### src/rtl/pingpong_pkg.sv
// Shared types and defaults for the pingpong button conditioner.
// The optional toggle-hold mode is selected with PINGPONG_HOLD_TOGGLE_EN.
package pingpong_pkg;

    typedef enum logic [1:0] {
        S_LO   = 2'b00,
        CHK_HI = 2'b01,
        S_HI   = 2'b10,
        CHK_LO = 2'b11
    } db_state_e;

    localparam int DB_CYCLES_DEF = 16;
    localparam int NUM_CH        = 2;
    localparam int CH_HOLD       = 0;
    localparam int CH_FLIP       = 1;

    function automatic logic db_level(input db_state_e st);
        return (st == S_HI) || (st == CHK_LO);
    endfunction

endpackage

### src/rtl/btn_debounce.sv
// One button channel: 2-flop synchronizer, debounce FSM with a qualification
// counter, registered level plus single-cycle rise/fall pulses.
module btn_debounce
    import pingpong_pkg::*;
#(
    parameter int DB_CYCLES = DB_CYCLES_DEF,
    parameter int CNT_W     = $clog2(DB_CYCLES) + 1
) (
    input  logic clk,
    input  logic rst_n,
    input  logic btn_raw,
    output logic level,
    output logic rise,
    output logic fall
);

    localparam logic [CNT_W-1:0] CNT_LAST = CNT_W'(DB_CYCLES - 1);
    localparam logic [CNT_W-1:0] CNT_ONE  = CNT_W'(1);

    logic [1:0]       sync_q, sync_d;
    db_state_e        state_q, state_d;
    logic [CNT_W-1:0] cnt_q, cnt_d;
    logic             rise_q, rise_d;
    logic             fall_q, fall_d;
    logic             level_q, level_d;
    logic             s2;

    assign s2 = sync_q[1];

    always_comb begin
        sync_d  = {sync_q[0], btn_raw};
        state_d = state_q;
        cnt_d   = cnt_q;
        rise_d  = 1'b0;
        fall_d  = 1'b0;
        case (state_q)
            S_LO: begin
                if (s2) begin
                    state_d = CHK_HI;
                    cnt_d   = CNT_ONE;
                end
            end
            CHK_HI: begin
                if (!s2) begin
                    state_d = S_LO;
                end else if (cnt_q == CNT_LAST) begin
                    state_d = S_HI;
                    rise_d  = 1'b1;
                end else begin
                    cnt_d = cnt_q + CNT_ONE;
                end
            end
            S_HI: begin
                if (!s2) begin
                    state_d = CHK_LO;
                    cnt_d   = CNT_ONE;
                end
            end
            CHK_LO: begin
                if (s2) begin
                    state_d = S_HI;
                end else if (cnt_q == CNT_LAST) begin
                    state_d = S_LO;
                    fall_d  = 1'b1;
                end else begin
                    cnt_d = cnt_q + CNT_ONE;
                end
            end
            default: state_d = S_LO;
        endcase
        // Level is taken from the next state so it is a plain flop output.
        level_d = db_level(state_d);
    end

    always_ff @(posedge clk or negedge rst_n) begin
        if (!rst_n) begin
            sync_q  <= 2'b00;
            state_q <= S_LO;
            cnt_q   <= '0;
            rise_q  <= 1'b0;
            fall_q  <= 1'b0;
            level_q <= 1'b0;
        end else begin
            sync_q  <= sync_d;
            state_q <= state_d;
            cnt_q   <= cnt_d;
            rise_q  <= rise_d;
            fall_q  <= fall_d;
            level_q <= level_d;
        end
    end

    assign level = level_q;
    assign rise  = rise_q;
    assign fall  = fall_q;

endmodule

### src/rtl/pingpong_btn_cond.sv
// Conditions the hold/flip push-buttons for the pingpong counter.
// PINGPONG_HOLD_TOGGLE_EN turns hold into a press-to-toggle register.
module pingpong_btn_cond
    import pingpong_pkg::*;
#(
    parameter int DB_CYCLES = DB_CYCLES_DEF,
    parameter int CNT_W     = $clog2(DB_CYCLES) + 1
) (
    input  logic clk,
    input  logic rst_n,
    input  logic btn_hold_raw,
    input  logic btn_flip_raw,
    output logic hold,
    output logic flip
);

    logic [NUM_CH-1:0] btn_raw;
    logic [NUM_CH-1:0] db_level;
    logic [NUM_CH-1:0] db_rise;
    logic [NUM_CH-1:0] db_fall;

    assign btn_raw[CH_HOLD] = btn_hold_raw;
    assign btn_raw[CH_FLIP] = btn_flip_raw;

    for (genvar g = 0; g < NUM_CH; g++) begin : g_ch
        btn_debounce #(
            .DB_CYCLES (DB_CYCLES),
            .CNT_W     (CNT_W)
        ) u_db (
            .clk     (clk),
            .rst_n   (rst_n),
            .btn_raw (btn_raw[g]),
            .level   (db_level[g]),
            .rise    (db_rise[g]),
            .fall    (db_fall[g])
        );
    end

    assign flip = db_rise[CH_FLIP];

`ifdef PINGPONG_HOLD_TOGGLE_EN
    logic hold_q, hold_d;

    always_comb begin
        hold_d = hold_q ^ db_rise[CH_HOLD];
    end

    always_ff @(posedge clk or negedge rst_n) begin
        if (!rst_n) hold_q <= 1'b0;
        else        hold_q <= hold_d;
    end

    assign hold = hold_q;
`else
    assign hold = db_level[CH_HOLD];
`endif

endmodule

### config.mk
export PLATFORM = ihp-sg13g2
export DESIGN_NAME = pingpong_btn_cond
export DESIGN_NICKNAME = d
export VERILOG_FILES = /design/src/rtl/pingpong_pkg.sv /design/src/rtl/btn_debounce.sv /design/src/rtl/pingpong_btn_cond.sv
export SDC_FILE = /design/constraint.sdc
export NUM_CORES = 1
export LEC_CHECK = 0
export ABC_AREA = 1
export BUFFER_PORTS_ARGS = -buffer_cell sg13g2_buf_4
export CAP_MARGIN = 20
export CORE_AREA = 30 30 93 96
export CTS_BUF_LIST = sg13g2_buf_4 sg13g2_buf_8
export DETAILED_ROUTE_END_ITERATION = 8
export DIE_AREA = 0 0 123 126
export HOLD_SLACK_MARGIN = 0.03
export PLACE_DENSITY_LB_ADDON = 0.08
export SYNTH_ARGS = -nofsm -noshare
export SYNTH_HDL_FRONTEND = slang
export SYNTH_HIERARCHICAL = 1
export SYNTH_SLANG_ARGS = --single-unit
### constraint.sdc
create_clock -name clk -period 1.3 [get_ports clk]
set_input_delay 0.13 -clock clk [delete_from_list [all_inputs] [get_ports clk]]
set_output_delay 0.13 -clock clk [all_outputs]
set_load 0.02 [all_outputs]
-- Yosys cells after proc, flatten, opt, wreduce, memory -nomap -nowiden
Cells that the tools add are included.
- register bits after elaboration: 20
- bits of input ports: 4
- add/subtract/negate cells: 2
- eq/ne operators: 20
- muxes and demuxes: 29
- reductions and logical operators: 6
- operators by type and width (cell ; number):
    two-way mux 5 bit ; 10
    case mux 5 bit (4 select lines) ; 2
    two-way mux 2 bit ; 12
    case mux 2 bit (4 select lines) ; 2
    == test 2 bit (second input constant) ; 6
    AND reduction 4 bit ; 3
    adder 5 x 1 -> 5 bit (second input constant) ; 2
    == test 5 x 4 -> 1 bit (second input constant) ; 2
    != test 2 x 1 -> 1 bit (second input constant) ; 4
    != test 2 bit (second input constant) ; 4
    == test 2 x 1 -> 1 bit (second input constant) ; 2
    zero test 2 bit ; 2
    two-way mux 1 bit ; 3
    != test 3 x 1 -> 1 bit (second input constant) ; 1
    != test 3 bit (second input constant) ; 1
    logical OR 1 bit ; 1

-- Longest topological paths before layout
- depth in word-level cells: 6
- mapped depth: 7
- depth with buffers taken out: 7

-- Hierarchy
Netlist, hierarchy kept.
- modules (own cells, without submodules) (module ; times used ; cells an instance ; area an instance (um2) ; sequential area each (um2)):
    btn_debounce ; 2 ; 52 ; 870.9 ; 538.9

-- Least setup slack after synthesis
Ideal clock, no wire load.
- kind: flip-flop to flip-flop
- from: register g_ch[0].u_db.state_q[1]
- to: register g_ch[0].u_db.cnt_q[3]
- data arrival time: 641 ps
- setup slack: 542 ps
- stages on the path, launching flop included: 5
- period minus slack after synthesis: 758 ps
- path through: dfrbpq_1 xor2_1 nor2b_2 nand2_1 nand2_1
- cells in the longest elaborated chain, start to end: 3
- RTL lines (item ; line ; source):
    start, declared ; btn_debounce.sv:21 ; db_state_e state_q, state_d;
    start signal, assigned ; btn_debounce.sv:85 ; state_q <= state_d;
    == test 2 bit, or another cell as far along ; n/a ;
    != test 2 bit (no line) / != test 2 x 1 -> 1 bit (equally long branches) ; n/a ;
    AND reduction 4 bit (no line) ; n/a ;
    end signal, assigned ; btn_debounce.sv:86 ; cnt_q <= cnt_d;
    end, declared ; btn_debounce.sv:22 ; logic [CNT_W-1:0] cnt_q, cnt_d;
Parallel ways exist; a longest one is shown, timed or not.
A chain may end at the register's enable or synchronous reset.

-- Worst setup path in the final report
- from: register g_ch[0].u_db.cnt_q[0]
- to: register g_ch[0].u_db.cnt_q[0]
- cells in the longest elaborated chain, start to end: 4
- RTL lines (item ; line ; source):
    adder 5 x 1 -> 5 bit / == test 5 x 4 -> 1 bit (equally long branches) ; n/a ;
    two-way mux 5 bit (*) ; btn_debounce.sv:46, btn_debounce.sv:62 ;
    two-way mux 5 bit, on equally long branches ; btn_debounce.sv:60, btn_debounce.sv:44 ;
    case mux 5 bit (4 select lines) (*) ; btn_debounce.sv:36 ; case (state_q)
Every way passes the cells marked *; elsewhere a longest branch is shown, timed or not. The select of a mux whose other input is x is not followed.

==> impl_metrics.env <==
export IMPL_status="complete, no violations"
export IMPL_vias=611
export IMPL_dr_wl_metal3_um=917
export IMPL_crit_top_cell="nand2_1"
export IMPL_numClockSinks=19
export IMPL_clockPowerShare_pct=22.8
export IMPL_coreArea_um2=4010
export IMPL_power_density_nw_per_um2=666
export IMPL_final_setup_tns_ns=0
export IMPL_cts_tree="built"
export IMPL_ys_warnings_count=5
export IMPL_cts_path_max_buffers=2
export IMPL_initial_utilization_pct=39.1
export IMPL_p_sw_share_pct=15.3
export IMPL_crit_required_ns=1.37
export IMPL_internal_power_uw=997
export IMPL_hold_viol_final=0
export IMPL_grt_pass1_vias=620
export IMPL_first_pass_iters=4
export IMPL_maxSlewHeadroom_pct=91.1
export IMPL_syn_area_per_cell_um2=16.0
export IMPL_place_inst=105
export IMPL_clk_latency_ns=0.18
export IMPL_fin_area_um2=1770
export IMPL_postPlaceCellArea_um2=1660
export IMPL_first_iter_violations=43
export IMPL_viasPerCell=5.41
export IMPL_final_util_pct=44.1
export IMPL_root_buffer="buf_4"
export IMPL_critPathMaxStageDelay_ns=0.23
export IMPL_fin_worst_skew_ns=0.00305
export IMPL_taps=0
export IMPL_max_vdd_ir_drop_v=0.00732
export IMPL_endpoint_kind="flop"
export IMPL_grt_ovfl_total=0
export IMPL_grtUsageTotal_pct=2.11
export IMPL_pre_cts_ws_ns=0.503
export IMPL_tightest_slew_ns=0.222
export IMPL_synth_nets=102
export IMPL_detail_route_antenna_nets=0
export IMPL_htree_levels=2
export IMPL_worst_path_buf_inv=0
export IMPL_cts_buffers=5
export IMPL_crit_path_top_delay_cell="dfrbpq_1"
export IMPL_grt_max_degree=9
export IMPL_clock_fmax_ghz=1.23
export IMPL_port_buffer_count=5
export IMPL_cp_arrival_ns=0.88
export IMPL_fin_cells=113
export IMPL_min_period_over_period_pct=62.3
export IMPL_worstSetupPathType="flop to flop"
export IMPL_placementRows=17
export IMPL_p_leak_nw=147
export IMPL_grt_pass1_wl_mm=3.51
export IMPL_maxSlewViolCount=0
export IMPL_power_frac_comb_pct=5.9
export IMPL_remaining_drc_errors=0
export IMPL_p_switching_uw=181
export IMPL_dp_hpwl_mm=1.54
export IMPL_wl_mm=2.07
export IMPL_crit_chain="nand2_2, nor2b_2, nand3_1, nand2_1, nand2_1, nand2_1"
export IMPL_wl_metal2_mm=1.14
export IMPL_cts_clk_slew_worst_paths_ns=0.04
export IMPL_setup_ws_ns=0.490
export IMPL_syn2layout_area_growth_pct=12.6
export IMPL_maxCapViolations=0
export IMPL_worstPathMaxFanout=5
export IMPL_die_h_um=126
export IMPL_drv_fanout=0
export IMPL_drive_gt1_share_pct=17.7
export IMPL_period_needed_ns=0.810
export IMPL_syn_inst=98
export IMPL_start_kind="flop"
export IMPL_pwr_share_seq_pct=71.3
export IMPL_die_area_um2=15500
export IMPL_syn_area_um2=1570
export IMPL_hp_class="input port to asynchronous set/reset pin"
export IMPL_n_antenna_cell=0
export IMPL_path_delay_family="simple AND/OR/NAND/NOR gates"
export IMPL_nNetsFinal=118
export IMPL_ios=6
export IMPL_antenna_found_initial=0
export IMPL_wire_per_inst_um=18.3
export IMPL_gp_congestion=0.476
export IMPL_dr_wl_metal4_um=15
export IMPL_die_w_um=123
export IMPL_rsz0062_at_grt="no"
export IMPL_final_setup_viol_count=0
## path summary, 6_finish.rpt
kind | start | endpoint | slack [ns] | cells after the start
max | g_ch[0].u_db/cnt_q[0]$_DFFE_PN0P_ | g_ch[0].u_db/cnt_q[0]$_DFFE_PN0P_ | 0.49 | 6
max in group asynchronous | rst_n | g_ch[1].u_db/cnt_q[0]$_DFFE_PN0P_ | 0.86 | 2
min | rst_n | g_ch[0].u_db/cnt_q[4]$_DFFE_PN0P_ | 0.15 | 1
max reg2reg | g_ch[0].u_db/cnt_q[0]$_DFFE_PN0P_ | g_ch[0].u_db/cnt_q[0]$_DFFE_PN0P_ | 0.49 | 6
min in group clk | g_ch[1].u_db/sync_q[0]$_DFF_PN0_ | g_ch[1].u_db/sync_q[1]$_DFF_PN0_ | 0.19 | 0
min reg2reg | g_ch[1].u_db/sync_q[0]$_DFF_PN0_ | g_ch[1].u_db/sync_q[1]$_DFF_PN0_ | 0.19 | 0
## timing repair
item                       CTS  global route
gates resized for setup      0             0
hold endpoints to repair     2             0
setup buffers                0             0
setup endpoints to repair    0             0
hold buffers                 2             0
## layer usage
| metal | track usage [%] | vias to the layer above | part of all wire (%) |
|---|---|---|---|
| Metal1 | - | 348 | - |
| Metal2 | 5.02 | 261 | 55 |
| Metal4 | 0 | 0 | 0.72 |
| Metal3 | 3.60 | 2 | 44 |
| Metal5 | 0 | - | 0 |
## state kept, by name, indices dropped and copies added (netlist names)
name / count
g_ch.u_db/sync_q: 4
g_ch.u_db/state_q: 4
g_ch.u_db/rise: 1
g_ch.u_db/cnt_q: 10
## worst register-to-register path, stage delays in order (launching register included)
cell and delay [ns]:
dfrbpq_1 0.23, nand2_2 0.07, nor2b_2 0.10, nand3_1 0.09, nand2_1 0.10, nand2_1 0.07, nand2_1 0.04
## layout make-up
type                       count  area [um2]
inverter                      12        68.9
sequential                    19         931
clock inverter                 1        5.44
timing repair buffer           9         120
multi-input combinational     67         570
fill                         244        2240
clock buffer                   5        72.6
## cell usage in the layout, fill, tap and decap left out, types with 4 or more instances in the layout
cell type,count
buf_4,10
dfrbpq_1,19
inv_1,11
nand2_1,36
nand3_1,4
nor2_1,9
nor2b_2,4
nor3_1,4
## power by group through the flow
stage / registers (mW) / clock network [mW] / logic [mW]
after floorplan: 0.844 / 0 / 0.0447
after global placement: 0.848 / 0 / 0.0652
after detailed placement: 0.848 / 0 / 0.0651
after CTS: 0.839 / 0.281 / 0.0699
after global routing: 0.842 / 0.303 / 0.0786
final: 0.840 / 0.269 / 0.0690
## per-stage QoR
stage	hold WS [ns]	total power, mW
3_3_place_gp	0.185	0.913
6_report	0.149	1.18
5_1_grt	0.143	1.22
4_1_cts	0.147	1.19
2_1_floorplan	0.162	0.889
3_5_place_dp	0.184	0.913
No activity file was read; power rests on OpenSTA's default activity.
